File: src/rtl/laser_palette_pkg.sv
// rtl/laser_palette_pkg.sv - shared types and laser palette constants
package laser_palette_pkg;
    typedef logic [11:0] rgb12_t;
    typedef logic [4:0]  pal_idx_t;

    typedef enum logic [1:0] {SEL_NONE, SEL_PIX, SEL_HST} sel_e;

    // Palette slots of the red, yellow, green and orange laser strings
    localparam pal_idx_t LASER_IDX [0:3] = '{5'd5, 5'd7, 5'd17, 5'd21};
    localparam pal_idx_t FLASH_IDX = 5'd10;
endpackage

File: src/rtl/laser_blink_gen.sv
// rtl/laser_blink_gen.sv - blink phase generator and beam-break synchronisers
module laser_blink_gen #(
    parameter int NUM_LASERS   = 4,
    parameter int BLINK_PERIOD = 6250000
) (
    input  logic                  Clk,
    input  logic                  Reset_n,
    input  logic [NUM_LASERS-1:0] beam_broken,
    output logic                  phase,
    output logic [NUM_LASERS-1:0] bb_s
);
    localparam int CW = $clog2(BLINK_PERIOD);

    logic [CW-1:0]         cnt;
    logic [NUM_LASERS-1:0] bb_meta;

    always_ff @(posedge Clk or negedge Reset_n) begin
        if (!Reset_n) begin
            cnt     <= '0;
            phase   <= 1'b0;
            bb_meta <= '0;
            bb_s    <= '0;
        end else begin
            bb_meta <= beam_broken;
            bb_s    <= bb_meta;
            if (cnt == CW'(BLINK_PERIOD - 1)) begin
                cnt   <= '0;
                phase <= ~phase;
            end else begin
                cnt <= cnt + 1'b1;
            end
        end
    end
endmodule

File: src/rtl/laser_palette_sched.sv
// rtl/laser_palette_sched.sv - time-shares the palette between pixel and host ports
module laser_palette_sched
    import laser_palette_pkg::*;
#(
    parameter int NUM_LASERS   = 4,
    parameter int BLINK_PERIOD = 6250000,
    parameter int STARVE_LIMIT = 1024
) (
    input  logic                  Clk,
    input  logic                  Reset_n,
    input  logic                  pix_valid,
    input  logic [4:0]            pix_index,
    output logic [11:0]           pix_rgb,
    output logic                  pix_rgb_valid,
    input  logic                  hst_valid,
    output logic                  hst_ready,
    input  logic [4:0]            hst_index,
    output logic [11:0]           hst_rgb,
    output logic                  hst_rgb_valid,
    output logic                  hst_starved,
    input  logic [NUM_LASERS-1:0] beam_broken,
    output logic [4:0]            pal_index,
    input  logic [11:0]           pal_rgb
);
    localparam int WW = $clog2(STARVE_LIMIT + 1);

    logic                  phase;
    logic [NUM_LASERS-1:0] bb_s;
    sel_e                  grant;
    sel_e                  s1_sel;
    pal_idx_t              grant_index;
    pal_idx_t              s1_index;
    logic [WW-1:0]         wait_cnt;
    logic [WW-1:0]         wait_next;
    logic                  hst_xfer;

    laser_blink_gen #(
        .NUM_LASERS  (NUM_LASERS),
        .BLINK_PERIOD(BLINK_PERIOD)
    ) u_blink (
        .Clk        (Clk),
        .Reset_n    (Reset_n),
        .beam_broken(beam_broken),
        .phase      (phase),
        .bb_s       (bb_s)
    );

    // Walk from the highest laser down so the lowest matching laser decides
    function automatic pal_idx_t remap(input pal_idx_t idx, input logic ph,
                                       input logic [NUM_LASERS-1:0] bb);
        pal_idx_t r;
        r = idx;
        for (int k = NUM_LASERS - 1; k >= 0; k--)
            if (ph && bb[k] && idx == LASER_IDX[k])
                r = FLASH_IDX;
        return r;
    endfunction

    assign hst_ready = Reset_n & ~pix_valid;
    assign hst_xfer  = hst_valid & hst_ready;
    assign pal_index = s1_index;

    always_comb begin
        grant       = SEL_NONE;
        grant_index = hst_index;
        if (pix_valid) begin
            grant       = SEL_PIX;
            grant_index = remap(pix_index, phase, bb_s);
        end else if (hst_xfer) begin
            grant = SEL_HST;
        end
        wait_next = '0;
        if (hst_valid && !hst_ready)
            wait_next = (wait_cnt >= WW'(STARVE_LIMIT)) ? wait_cnt : wait_cnt + 1'b1;
    end

    always_ff @(posedge Clk or negedge Reset_n) begin
        if (!Reset_n) begin
            s1_sel        <= SEL_NONE;
            s1_index      <= '0;
            pix_rgb       <= '0;
            pix_rgb_valid <= 1'b0;
            hst_rgb       <= '0;
            hst_rgb_valid <= 1'b0;
            wait_cnt      <= '0;
            hst_starved   <= 1'b0;
        end else begin
            s1_sel <= grant;
            // Holding the index while idle keeps the palette address quiet
            if (grant != SEL_NONE)
                s1_index <= grant_index;
            pix_rgb_valid <= (s1_sel == SEL_PIX);
            hst_rgb_valid <= (s1_sel == SEL_HST);
            if (s1_sel == SEL_PIX)
                pix_rgb <= pal_rgb;
            if (s1_sel == SEL_HST)
                hst_rgb <= pal_rgb;
            wait_cnt    <= wait_next;
            hst_starved <= (wait_next >= WW'(STARVE_LIMIT));
        end
    end
endmodule
File: config.mk
export PLATFORM = asap7
export DESIGN_NAME = laser_palette_sched
export DESIGN_NICKNAME = d
export VERILOG_FILES = /design/src/rtl/laser_palette_pkg.sv /design/src/rtl/laser_blink_gen.sv /design/src/rtl/laser_palette_sched.sv
export SDC_FILE = /design/constraint.sdc
export NUM_CORES = 1
export LEC_CHECK = 0
export BUFFER_PORTS_ARGS = -buffer_cell BUFx3_ASAP7_75t_R
export CAP_MARGIN = 25
export CELL_PAD_IN_SITES_DETAIL_PLACEMENT = 0
export CELL_PAD_IN_SITES_GLOBAL_PLACEMENT = 1
export CORE_ASPECT_RATIO = 0.5
export CORE_MARGIN = 1.2
export CORE_UTILIZATION = 35
export CORNER = BC
export CTS_BUF_LIST = BUFx4_ASAP7_75t_R BUFx8_ASAP7_75t_R BUFx16f_ASAP7_75t_R
export DETAILED_ROUTE_END_ITERATION = 7
export GPL_TIMING_DRIVEN = 1
export MAX_ROUTING_LAYER = M5
export PLACE_DENSITY = 0.74
export SLEW_MARGIN = 20
export SYNTH_ARGS = -nofsm -noshare
export SYNTH_HDL_FRONTEND = slang
export SYNTH_SLANG_ARGS = --single-unit
export TNS_END_PERCENT = 50
File: constraint.sdc
# times in ps, capacitances in fF
create_clock -name Clk -period 350 [get_ports Clk]
set_input_delay 35 -clock Clk [delete_from_list [all_inputs] [get_ports Clk]]
set_output_delay 35 -clock Clk [all_outputs]
set_load 0.5 [all_outputs]
# Yosys cells after proc, flatten, opt, wreduce, memory -nomap -nowiden
# Cells that the tools add are included.
# W data, S select, Z words.
# totals
out_inout_bits	33
regBits	77
wordCells	48
# op_classes
eq_ne	7
bitwise_logic	4
muxes	10
magnitude_cmp	2
n_addsub	2
reduce_logical	11
# op_table
operator	count
$mux W5	5
$add A23 B1 Y23 const B	1
$eq A23 B23 Y1 const B	1
$mux W23	1
$ge A11 B11 Y1 const B	2
$mux W11	2
$add A11 B1 Y11 const B	1
$eq A5 B3 Y1 const B	2
$eq A5 B5 Y1 const B	2
$logic_and A1 B1 Y1	9
$mux W2	2
$and A1 B1 Y1	2
$eq A2 B1 Y1 const B	1
$eq A2 B2 Y1 const B	1
$not A1 Y1	2
$reduce_bool A2 Y1	1
$logic_not A1 Y1	1

# Longest topological paths before layout
# Gate-level depths: netlist of the first run.
# depth
word_depth	7
mapped_depth	5
depth_no_buf	4

# By module
# Synthesis of the first run repeated with hierarchy kept, for this count alone.
# unflattened
hier_cells	342
area_unflattened_um2	52.823
# by_module_without_submodules
mod	seq_area_each_um2	area_per_inst_um2	cells_per_inst	instances
laser_palette_sched	16.680	31.157	213	1
laser_blink_gen	12.131	21.666	129	1

# Worst setup path after synthesis of the first run
# No wires, ideal clock.
# synth_timing
path_kind	flip-flop to flip-flop
from	register u_blink.cnt[5]
to	register u_blink.cnt[21]
setup_time_ps	14.7
stages_incl_launch_ff	6
required_time_ps	335.3
arrival_ps	194.8
setup_slack_ps	140.5
path_cell_list	DFFASRHQNx1 > OR4x2 > OR5x1 > BUFx6f > OR3x1 > XOR2x2
# synth_via
elab_chain_cells	2
word_cells_on_any_way	3
classes_between	add/sub (1); eq/ne (1); mux (1)
# synth_lines
item	line_no	rtl
from (decl)	laser_blink_gen.sv:14	logic [CW-1:0] cnt;
from (signal assigned)	laser_blink_gen.sv:30	cnt <= cnt + 1'b1;
$add A23 B1 Y23 / $eq A23 B23 Y1 (equally long branches)	laser_blink_gen.sv:30, laser_blink_gen.sv:26	
$mux W23 (*)	laser_blink_gen.sv:26	if (cnt == CW'(BLINK_PERIOD - 1)) begin
# Every way passes the cells marked *; elsewhere a longest branch is shown, timed or not.
# A chain may end at the register's enable or synchronous reset.

# Worst setup path after layout of the first run
# layout_timing
from	register u_blink.cnt[0]
to	register u_blink.cnt[15]
# Same word-level chain as after synthesis.

==> metrics list, run 1 <==
- Result of the run: finished clean
- Length of routed M4 wiring: 72 um
- Crit path kind: reg2reg
- Shortest period the worst path allows: 245 ps
- The number of hold violations in the final report is 0.
- Part of the total power dissipated in sequential elements: 45.4%
* Predominant post-synthesis flop cell: DFFASRHQNx1_ASAP7_75t_R
- After legalization and detailed placement, the total HPWL measured 607 um.
- Number of port buffers: 62
- The tool flagged a number of max-cap violations equal to 0.
* Required arrival time at the worst endpoint: 383 ps
- Setup violations remaining at the end of the flow were counted as 0.
* Clock transition at the registers of the reported paths: 17 ps
* Fraction of post-synthesis cell area in the top cell type by area: 57.8%
- For this design the total switching power over the nets is 177 uW.
* Sequential area share after synthesis: 57.8%
- Portion of total power attributed to combinational logic: 18.6%
- Summed over all failing endpoints, the final setup total negative slack is 0 ps.
* RSZ-0062 raised after global routing: no
* Critical Path, Cell by Cell: OR5x1 -> OR3x4 -> OR3x1 -> XOR2x2
- For this design, the sink count on the clock tree is 76.
* Switching power share of the total: 30.0%
* Number of post-CTS setup repair buffers: 0
* Cell leakage power: 0.0271 uW
- From bottom edge to top edge, the die measures 10.8 um.
* Final nets: 500
- Compared with the post-synthesis result, the final layout area differs by 26.1%.
- For this run, the number of Yosys warnings is 1.
- The worst path uses 70.0% of the clock period.
- In this run the worst hold path is classified as in2reg.
- After detailed routing, the average wire length per cell comes to 1.61 um.
- Ranking of synthesized cells by area: DFFASRHQNx1_ASAP7_75t_R (58%), NOR2x1_ASAP7_75t_R (4.9%), INVx1_ASAP7_75t_R (4.7%)
- Detailed-routed wire length on M3: 412 um
- Mapped Avg Cell Area: 0.162 um^2
- Summed over all layers, the routed wires come to 864 um.
- Layout cell share with drive strength beyond 1: 30.1%
* Initial core utilization: 36.7%
* Max FO, Critical Path: 14
* Total design power: 588 uW
* Congestion Overflow GR: 0
- Among all stages on the critical path, the largest delay is contributed by OR5x1_ASAP7_75t_R.
- Detailed-route vias per instance: 6.14
- After floorplanning, the core was divided into 30 placement rows.
- Dividing total power by cell area gives a power density of 9350 nW/um^2.
- The number of pins exceeding their max-slew limit in the final report is 0.
* Number of distinct library cells after synthesis: 35
- ANT nets after route: 0
- For this run, the slowest stage of the critical path takes 69 ps.
* DIE AREA: 209 um^2
* Area of the placeable core: 136 um^2
- For this design the top-level I/O count stands at 63.
* TritonCTS clock tree: built
- DRC errors left: 0
* Fraction of registers with async set or reset after synthesis: 100%
- Starting DRT DRC Count: 44
- Max Clk Rate: 4.08 GHz
* Worst hold path depth: 2
- For the pin with the worst max-slew slack, the measured transition is 154 ps.
- Area leader, netlist: DFFASRHQNx1_ASAP7_75t_R
- STA classifies the critical path endpoint as a register.
- Antenna Diode Count: 0
- Critical Path AT: 278 ps
* Clock tree skew after final layout: 2.78 ps
- Power share of the clock group: 36.0%
- Measured along the x axis, the die boundary spans 19.3 um.
* Overall via count from detail_route: 3285
- Rel. slew slack: 51.8%
* Via count of the first global-routing pass: 3135
* Initial DRT Pass Iterations: 4
- The internal portion of the total power is 411 uW.
* Pin count of the biggest net entering global routing: 51
- Buffers inserted during clock tree synthesis total 9.
- STA classifies the critical path startpoint as a register.
- Number of gates resized after CTS: 0
- For this design, the CTS-stage hold fixing added 22 buffers.
- Combined area of all synthesized cells: 49.9 um^2
- Global routing used 6.93% of the available tracks across all layers.
* Skew-Pair Late Insertion Delay: 47 ps
- The congestion estimate from routability-driven global placement came to 0.550.
- Peak ir drop on the vdd network: 0.00240 V
- Count of cells along the worst register-to-register path: 4
- In this run the number of H-tree levels came out at 3.
- Gate count of the mapped netlist: 308
* CTS max path bufs: 2
- For this block, wires on M2 add up to 342 um.
- #FFs+latches synth: 76
- The first global-routing pass estimated 1470 um of wire.
- Root buffer cell: BUFx4_ASAP7_75t_R
-- power by group through the flow --
stage                     registers (uW)  clock network [uW]  logic [uW]
final                                267                 212         110
after global routing                 268                 225         117
after CTS                            267                 216         111
after detailed placement             273                   0         105
after global placement               273                   0         105
after floorplan                      272                   0        54.4
-- layer usage --
layer / part of all wire [%] / vias to the layer above / track usage, %
M6: 0 / 0 / -
M1: - / 1272 / -
M5: 4.3 / 0 / 1.93
M7: 0 / - / -
M4: 8.3 / 47 / 2.21
M2: 40 / 1818 / 11.9
M3: 48 / 148 / 10.2
-- cells in the mapped netlist (3+ instances only) --
| master | instances |
|---|---|
| DFFASRHQNx1_ASAP7_75t_R | 76 |
| INVx1_ASAP7_75t_R | 54 |
| NOR2x1_ASAP7_75t_R | 28 |
| AO21x1_ASAP7_75t_R | 25 |
| AND3x1_ASAP7_75t_R | 15 |
| OAI21x1_ASAP7_75t_R | 12 |
| OR3x1_ASAP7_75t_R | 12 |
| XOR2x2_ASAP7_75t_R | 10 |
| OR5x1_ASAP7_75t_R | 9 |
| OA21x2_ASAP7_75t_R | 8 |
| AND2x2_ASAP7_75t_R | 7 |
| BUFx2_ASAP7_75t_R | 7 |
| NAND2x1_ASAP7_75t_R | 6 |
| AO32x1_ASAP7_75t_R | 4 |
| OA211x2_ASAP7_75t_R | 3 |
| OR2x2_ASAP7_75t_R | 3 |
| OR4x1_ASAP7_75t_R | 3 |
-- state kept, by name, summed over array words and instances, names as in the netlist, 2 cells and up --
| register | cells |
|---|---|
| hst_rgb | 12 |
| s1_sel | 2 |
| u_blink.bb_s | 4 |
| u_blink.bb_meta | 4 |
| pal_index | 5 |
| pix_rgb | 12 |
| wait_cnt | 10 |
| u_blink.cnt | 23 |
-- layout by cell type (no fill, tap or decap), types with 3 or more instances in the layout --
master,Yosys,final
AND2x2_ASAP7_75t_R,7,7
AND3x1_ASAP7_75t_R,15,15
AO21x1_ASAP7_75t_R,25,25
AO32x1_ASAP7_75t_R,4,4
BUFx2_ASAP7_75t_R,7,22
BUFx3_ASAP7_75t_R,0,63
BUFx4_ASAP7_75t_R,0,10
DFFASRHQNx1_ASAP7_75t_R,76,76
INVx1_ASAP7_75t_R,54,54
NAND2x1_ASAP7_75t_R,6,6
NOR2x1_ASAP7_75t_R,28,28
OA211x2_ASAP7_75t_R,3,3
OA21x2_ASAP7_75t_R,8,8
OAI21x1_ASAP7_75t_R,12,12
OR2x2_ASAP7_75t_R,3,3
OR3x1_ASAP7_75t_R,12,12
OR4x1_ASAP7_75t_R,3,3
OR5x1_ASAP7_75t_R,9,9
TIEHIx1_ASAP7_75t_R,1,76
XOR2x2_ASAP7_75t_R,10,10
-- final timing paths --
check,startpoint,end,slack (ps)
setup / recovery,u_blink.cnt[0]$_DFF_PN0_,u_blink.cnt[15]$_DFF_PN0_,105
setup reg to reg,u_blink.cnt[0]$_DFF_PN0_,u_blink.cnt[15]$_DFF_PN0_,105
min in group asynchronous,Reset_n,wait_cnt[9]$_DFF_PN0_,5
hold reg to reg,u_blink.bb_meta[3]$_DFF_PN0_,u_blink.bb_s[3]$_DFF_PN0_,31
max in group asynchronous,Reset_n,pix_rgb[10]$_DFFE_PN0P_,251
hold / removal,pix_valid,s1_sel[0]$_DFF_PN0_,4
-- kinds of logic (layout without fill, tap and decap cells) --
family,after synthesis,in the layout,share of synthesized area (%)
other,1,76,0.0877
and+or+nand+nor,92,92,17.4
AOI/OAI and AO/OA,64,64,14.6
xor gates and xnor gates,12,12,3.86
buffers and inverters,63,155,6.29
DFF,76,76,57.8
-- stage by stage --
stage / area [um^2] / utilization [%] / hold WS [ps] / instances / setup WS, ps
after floorplan: 53.1 / - / 18.1 / 383 / 141
after global placement: 59.6 / 43.8 / 31.1 / 497 / 112
after detailed placement: 59.6 / 43.8 / 31.1 / 497 / 110
after CTS: 62.9 / 46.2 / 2.63 / 535 / 107
after global routing: 62.9 / 46.2 / 2.10 / 535 / 98.9
final: 62.9 / 46.2 / 3.85 / 535 / 105
-- critical path: cells and delay by family (launching register included) --
| family | cells | cell delay, ps |
|---|---|---|
| simple gates | 3 | 149 |
| flops | 1 | 56 |
| xor+xnor | 1 | 26 |
-- area by class of cell --
type	count	area, um^2
flip-flops and latches	76	28.8
clock buffers	12	1.37
inverters	54	2.36
well taps	60	1.75
fillers	715	73.1
multi-input cells	168	17.9
tie cells	76	3.32
repair buffers	85	7.12
clock inverters	4	0.277
Power figures use the tool's default switching activity.
==> run 2: changes to the inputs <==
==> constraint.sdc (replaced) <==
# times in ps, capacitances in fF
create_clock -name Clk -period 230 [get_ports Clk]
set_input_delay 23 -clock Clk [delete_from_list [all_inputs] [get_ports Clk]]
set_output_delay 23 -clock Clk [all_outputs]
set_load 0.5 [all_outputs]
==> metrics list, run 2 (synthesis results as in run 1) <==
* Die width: 19.3 um
- After clock tree synthesis, the clock-pin slew on the worst setup and hold paths is 18 ps.
- Clock tree synthesis found a total of 76 sinks.
- Entering global routing, the biggest net connects 73 pins.
* Number of buffers created by CTS: 9
- Final setup fails: 0
* Rel. slew slack: 64.7%
* Worst hold path type: in2reg
- Vertical extent of the die: 10.8 um
- The number of hold violations in the final report was 0.
- In the final layout, the registers with the most flip-flops are u_blink.cnt: 23 flops, hst_rgb: 12 flops, pix_rgb: 12 flops.
- Initial DRT Pass Iterations: 2
- TritonCTS built the clock tree.
- Number of port buffers: 62
- The first routing iteration left 87 violations.
- Peak ir drop on the vdd network: 0.00314 V
- The H-tree was split into 3 levels.
- Final nets: 530
- Congestion Overflow GR: 0
* Final worst-path cycle share: 91.6%
* Number of top-level pins: 63
- Result of the run: finished clean
- ANT nets after route: 0
* Layout area overhead: 30.4%
- Global-route wire length before repair: 1470 um
- Max FFs per register: 23
* Total negative setup slack: 0 ps
- RSZ-0062 raised after global routing: no
- DRC errors left: 0
* Max FO, Critical Path: 11
* Global-route usage over all layers: 6.89%
* Most frequent cells in the layout: DFFASRHQNx1_ASAP7_75t_R (76), TIEHIx1_ASAP7_75t_R (76), BUFx3_ASAP7_75t_R (66)
- Number of pins exceeding their max-slew limit in the final report: 0
- The clock reaches the later pin of the worst-skew pair after 47 ps.
* Power per cell area: 13400 nW/um^2
* Worst-case hold slack: 0.913 ps
- DRT Wirelength: 870 um
* Standard-cell row count: 30
- Maxcap violations: 0
- Cells fill 47.8% of the core in the end.
- The die covers 209 um^2.
- Number of post-CTS setup repair buffers: 0
* Transition time of the tightest slew-check pin: 113 ps
- Required arrival time at the worst endpoint: 264 ps
* Detailed-route vias per instance: 6.02
* Element type at the critical path end: register
- 0 antenna diodes ended up in the layout.
- Critical path startpoint category: register
- Clock tree synthesis selected as its root buffer the cell BUFx4_ASAP7_75t_R.
* Crit path kind: reg2reg
- Wire length per cell: 1.54 um
- Max Clk Rate: 4.75 GHz
* Placer's final routability congestion estimate: 0.591
- For this configuration, the core starts out at a cell density of 36.7%.
- The number of global-route vias before repair was 3277.
- Clock skew on the completed layout was measured at 2.91 ps.
- Critical Path AT: 245 ps
* Reg-to-reg setup timing slack: 19 ps
* Number of gates resized after CTS: 0
- CTS max path bufs: 2
- Subtracting the final worst setup slack from the clock period gives 211 ps.
- Half-perimeter wire length after detailed placement: 621 um
- Top register by number of flip-flops: u_blink.cnt
- Layout cell share with drive strength beyond 1: 34.3%
* Cell leakage power: 0.0288 uW
- Overall via count from detail_route: 3399
- Area of the placeable core: 136 um^2
[run 2: cell types whose count changed in the layout (fill, tap and decap cells not counted)]
cell	before	now
BUFx2_ASAP7_75t_R	22	47
BUFx3_ASAP7_75t_R	63	66
BUFx4_ASAP7_75t_R	10	9
BUFx6f_ASAP7_75t_R	0	2
BUFx8_ASAP7_75t_R	2	0
INVx2_ASAP7_75t_R	2	3
INVx3_ASAP7_75t_R	1	2
INVx5_ASAP7_75t_R	0	1
[run 2: through the flow]
stage / worst slack (ps) / cell area (um^2) / std cells / power, uW
after floorplan: 20.5 / 53.1 / 383 / 496
after global placement: 23.7 / 60.2 / 502 / 575
after detailed placement: 22.2 / 60.2 / 502 / 576
after CTS: 19.7 / 65.0 / 565 / 883
after global routing: 14.0 / 65.0 / 565 / 906
final: 19.3 / 65.0 / 565 / 872
[run 2: final timing paths]
| check | start | end | cells past startpoint |
|---|---|---|---|
| max | u_blink.cnt[1]$_DFF_PN0_ | u_blink.cnt[11]$_DFF_PN0_ | 5 |
| min | hst_index[0] | pal_index[0]$_DFFE_PN0P_ | 4 |
| max in group asynchronous | Reset_n | hst_rgb_valid$_DFF_PN0_ | 4 |
| min reg2reg | u_blink.bb_meta[2]$_DFF_PN0_ | u_blink.bb_s[2]$_DFF_PN0_ | 1 |
| min in group asynchronous | Reset_n | pal_index[0]$_DFFE_PN0P_ | 4 |
| max reg2reg | u_blink.cnt[1]$_DFF_PN0_ | u_blink.cnt[11]$_DFF_PN0_ | 5 |
[run 2: critical path, stage by stage, from the launching register on]
cell	delay (ps)
DFFASRHQNx1_ASAP7_75t_R	53
OR5x1_ASAP7_75t_R	47
BUFx6f_ASAP7_75t_R	22
OR4x2_ASAP7_75t_R	36
XOR2x2_ASAP7_75t_R	26
AND2x2_ASAP7_75t_R	14
[run 2: area by class of cell]
| cell class | count | area [um^2] |
|---|---|---|
| multi-input combinational | 168 | 17.9 |
| clock buffer | 9 | 0.919 |
| tie | 76 | 3.32 |
| fill | 698 | 71.0 |
| sequential | 76 | 28.8 |
| inverter | 54 | 2.36 |
| clock inverter | 7 | 0.510 |
| timing repair buffer | 115 | 9.49 |
| tap | 60 | 1.75 |
[run 2: where the power goes]
part	internal [uW]	switching [uW]	leakage, uW
logic	100	76.6	0.0194
clock network	108	181	0.00103
registers	383	22.9	0.00834
total	591	281	0.0288
[run 2: what timing repair did]
action,in CTS,in global routing
hold endpoints to repair,38,0
hold buffers,47,0
endpoints found under the setup margin,0,0
[run 2: routing by layer]
layer | vias to the layer above | wire, um | track usage [%]
M1 | 1332 | - | -
M2 | 1895 | 368 | 11.8
M3 | 126 | 409 | 10.1
M4 | 46 | 54 | 2.17
M5 | 0 | 37 | 1.99
M6 | 0 | 0 | -
M7 | - | 0 | -
==> run 3: changes to the inputs <==
--- a/config.mk
+++ b/config.mk
@@ -16,7 +16,6 @@
 export CTS_BUF_LIST = BUFx4_ASAP7_75t_R BUFx8_ASAP7_75t_R BUFx16f_ASAP7_75t_R
 export DETAILED_ROUTE_END_ITERATION = 7
 export GPL_TIMING_DRIVEN = 1
-export MAX_ROUTING_LAYER = M5
 export PLACE_DENSITY = 0.74
 export SLEW_MARGIN = 20
 export SYNTH_ARGS = -nofsm -noshare
==> metrics list, run 3 (synthesis results as in run 1) <==
* Result of the run: finished clean
- After detailed routing, the total wire length is 881 um.
* Area of the placeable core: 136 um^2
- Max Clk Rate: 4.75 GHz
* Dominant delay contributor by cell family on the critical path: simple AND/OR/NAND/NOR gates
- In this run the deepest clock path goes through 2 buffers.
- Max FO, Critical Path: 11
* Vertical extent of the die: 10.8 um
- Largest regs: u_blink.cnt: 23 flops, hst_rgb: 12 flops, pix_rgb: 12 flops
- Dpl ws: 21.8 ps
* Final hold vios: 0
- Total design power: 884 uW
- In the finished design, the share of the clock period the worst path needs comes to 91.6%.
* Total negative setup slack: 0 ps
- Once routing completed, OpenROAD measured the worst setup slack at 19.3 ps.
* Number of post-CTS setup repair buffers: 0
- For this configuration, the core starts out at a cell density of 36.7%.
- Power share of the clock group: 34.1%
- Layout area overhead: 30.7%
- For this run, the share of the core covered by cells in the final layout is 47.9%.
* FILL cells: 739
* Count of hold buffers inserted by post-cts repair: 47
- Dividing the detail-routed wire length by the instance count gives 1.56 um.
- Transition time of the tightest slew-check pin: 124 ps
- For this run, design rule violations remaining after detail routing come to 0.
- Setup repair after global routing left no endpoint under its margin.
- Counting every sink on the clock net gives 76.
* Reported net switching power: 282 uW
- The signal on the critical path passes through OR5x1 -> BUFx6f -> OR4x2 -> XOR2x2 -> AND2x2.
* Top register by number of flip-flops: u_blink.cnt
- Counting the buffers created by CTS gives 9.
- Layout cell share with drive strength beyond 1: 34.4%
- Entering global routing, the biggest net connects 73 pins.
* Cell leakage power: 0.0289 uW
- Clock-pin slew was measured on the worst setup and hold paths at 18 ps.
- For this run the aggregate overflow at the end of global routing stands at 0.
- DP Cell Count: 502
- The H-tree was split into 3 levels.
* Power per cell area: 13600 nW/um^2
- Dividing the detail-routed via count by the number of cells gives 6.07.
* Slowest cell on the critical path: DFFASRHQNx1_ASAP7_75t_R
- In this run the tool buffered the top-level ports with 62 buffer cells.
- Measured against its own limit, the worst slew margin works out to 61.2%.
* Shortest period the worst path allows: 211 ps
- Final setup fails: 0
* Global-route wire length before repair: 1470 um
* Final nets: 531
- Initial DRT Pass Iterations: 2
* Internal Power: 602 uW
* Maxcap violations: 0
- TritonCTS built the clock tree.
- Between clock sinks in the finished design, the worst skew comes to 3.24 ps.
* Portion of total power attributed to combinational logic: 20.0%
* ANT nets after route: 0
* Skew-Pair Late Insertion Delay: 47 ps
- Half-perimeter wire length after detailed placement: 624 um
* DIE AREA: 209 um^2
* Required arrival time at the worst endpoint: 264 ps
* Overall via count from detail_route: 3435
- Root buffer cell: BUFx4_ASAP7_75t_R
- In this run the worst hold path is classified as in2reg.
- The detailed router finished its first iteration with 86 violations.
- In this design, the stage delay of the slowest critical-path cell is 53 ps.
- The number of buffers and inverters on the critical path is 1.
- Number of pins exceeding their max-slew limit in the final report: 0
* Critical Path AT: 245 ps
* Placer's final routability congestion estimate: 0.525
* Max FFs per register: 23
* Switching power share of the total: 31.9%
* Standard-cell row count: 30
- Critical path startpoint category: register
* Number of gates resized after CTS: 0
- During I/O placement, the number of pins put on the boundary was 63.
* Die width: 19.3 um
- Most frequent cells in the layout: DFFASRHQNx1_ASAP7_75t_R (76), TIEHIx1_ASAP7_75t_R (76), BUFx3_ASAP7_75t_R (66)
- Global-route usage over all layers: 5.32%
- Part of the total power dissipated in sequential elements: 45.9%
* Via count of the first global-routing pass: 3288
* Final std cells w/o fill: 566
- Antenna Diode Count: 0
- Element type at the critical path end: register
- VDD sags by at most 0.00346 V.
- The critical path in this run is classified as reg2reg.
==> run 3: cell type report <==
class | instances | area [um^2] | area share (%)
clock buffer | 10 | 1.02 | 1.57
multi-input combinational | 168 | 17.9 | 27.4
sequential | 76 | 28.8 | 44.2
tie | 76 | 3.32 | 5.10
timing repair buffer | 116 | 9.56 | 14.7
inverter | 54 | 2.36 | 3.62
clock inverter | 6 | 0.481 | 0.738
tap | 60 | 1.75 | 2.68
==> run 3: worst register-to-register path, delay by kind of cell, from the launching register on <==
family / cells / stage delay, ps
simple gates: 3 / 97
flops: 1 / 53
buf+inv: 1 / 22
xor+xnor: 1 / 26
==> run 3: final timing paths <==
path,depth (start not counted),start,slack [ps],endpoint
setup / recovery,5,u_blink.cnt[1]$_DFF_PN0_,19,u_blink.cnt[11]$_DFF_PN0_
setup reg to reg,5,u_blink.cnt[1]$_DFF_PN0_,19,u_blink.cnt[11]$_DFF_PN0_
hold / removal,4,hst_index[2],2,pal_index[2]$_DFFE_PN0P_
min in group asynchronous,4,Reset_n,10,pal_index[2]$_DFFE_PN0P_
hold reg to reg,1,u_blink.bb_meta[2]$_DFF_PN0_,31,u_blink.bb_s[2]$_DFF_PN0_
max in group asynchronous,4,Reset_n,168,pix_rgb[5]$_DFFE_PN0P_
==> run 3: per-stage QoR <==
stage / instance area (um^2) / hold WS, ps
2_1_floorplan: 53.1 / 6.10
3_3_place_gp: 60.2 / 23.2
3_5_place_dp: 60.2 / 23.3
4_1_cts: 65.1 / 0.416
5_1_grt: 65.2 / 1.35
6_report: 65.2 / 2.43
==> run 3: metal layers <==
| metal | up-vias | track usage (%) | routed length [um] |
|---|---|---|---|
| M3 | 154 | 10.2 | 409 |
| M5 | 0 | 2.24 | 47 |
| M1 | 1334 | - | - |
| M6 | 0 | 0 | 0 |
| M2 | 1899 | 11.6 | 357 |
| M4 | 48 | 2.08 | 66 |
| M7 | - | 0 | 0 |
==> run 3: power groups by stage <==
stage	sequential (uW)	combinational [uW]	clock, uW
4_1_cts	406	178	309
6_report	406	177	301
5_1_grt	408	188	322
2_1_floorplan	413	82.8	0
3_5_place_dp	416	160	0
3_3_place_gp	416	160	0
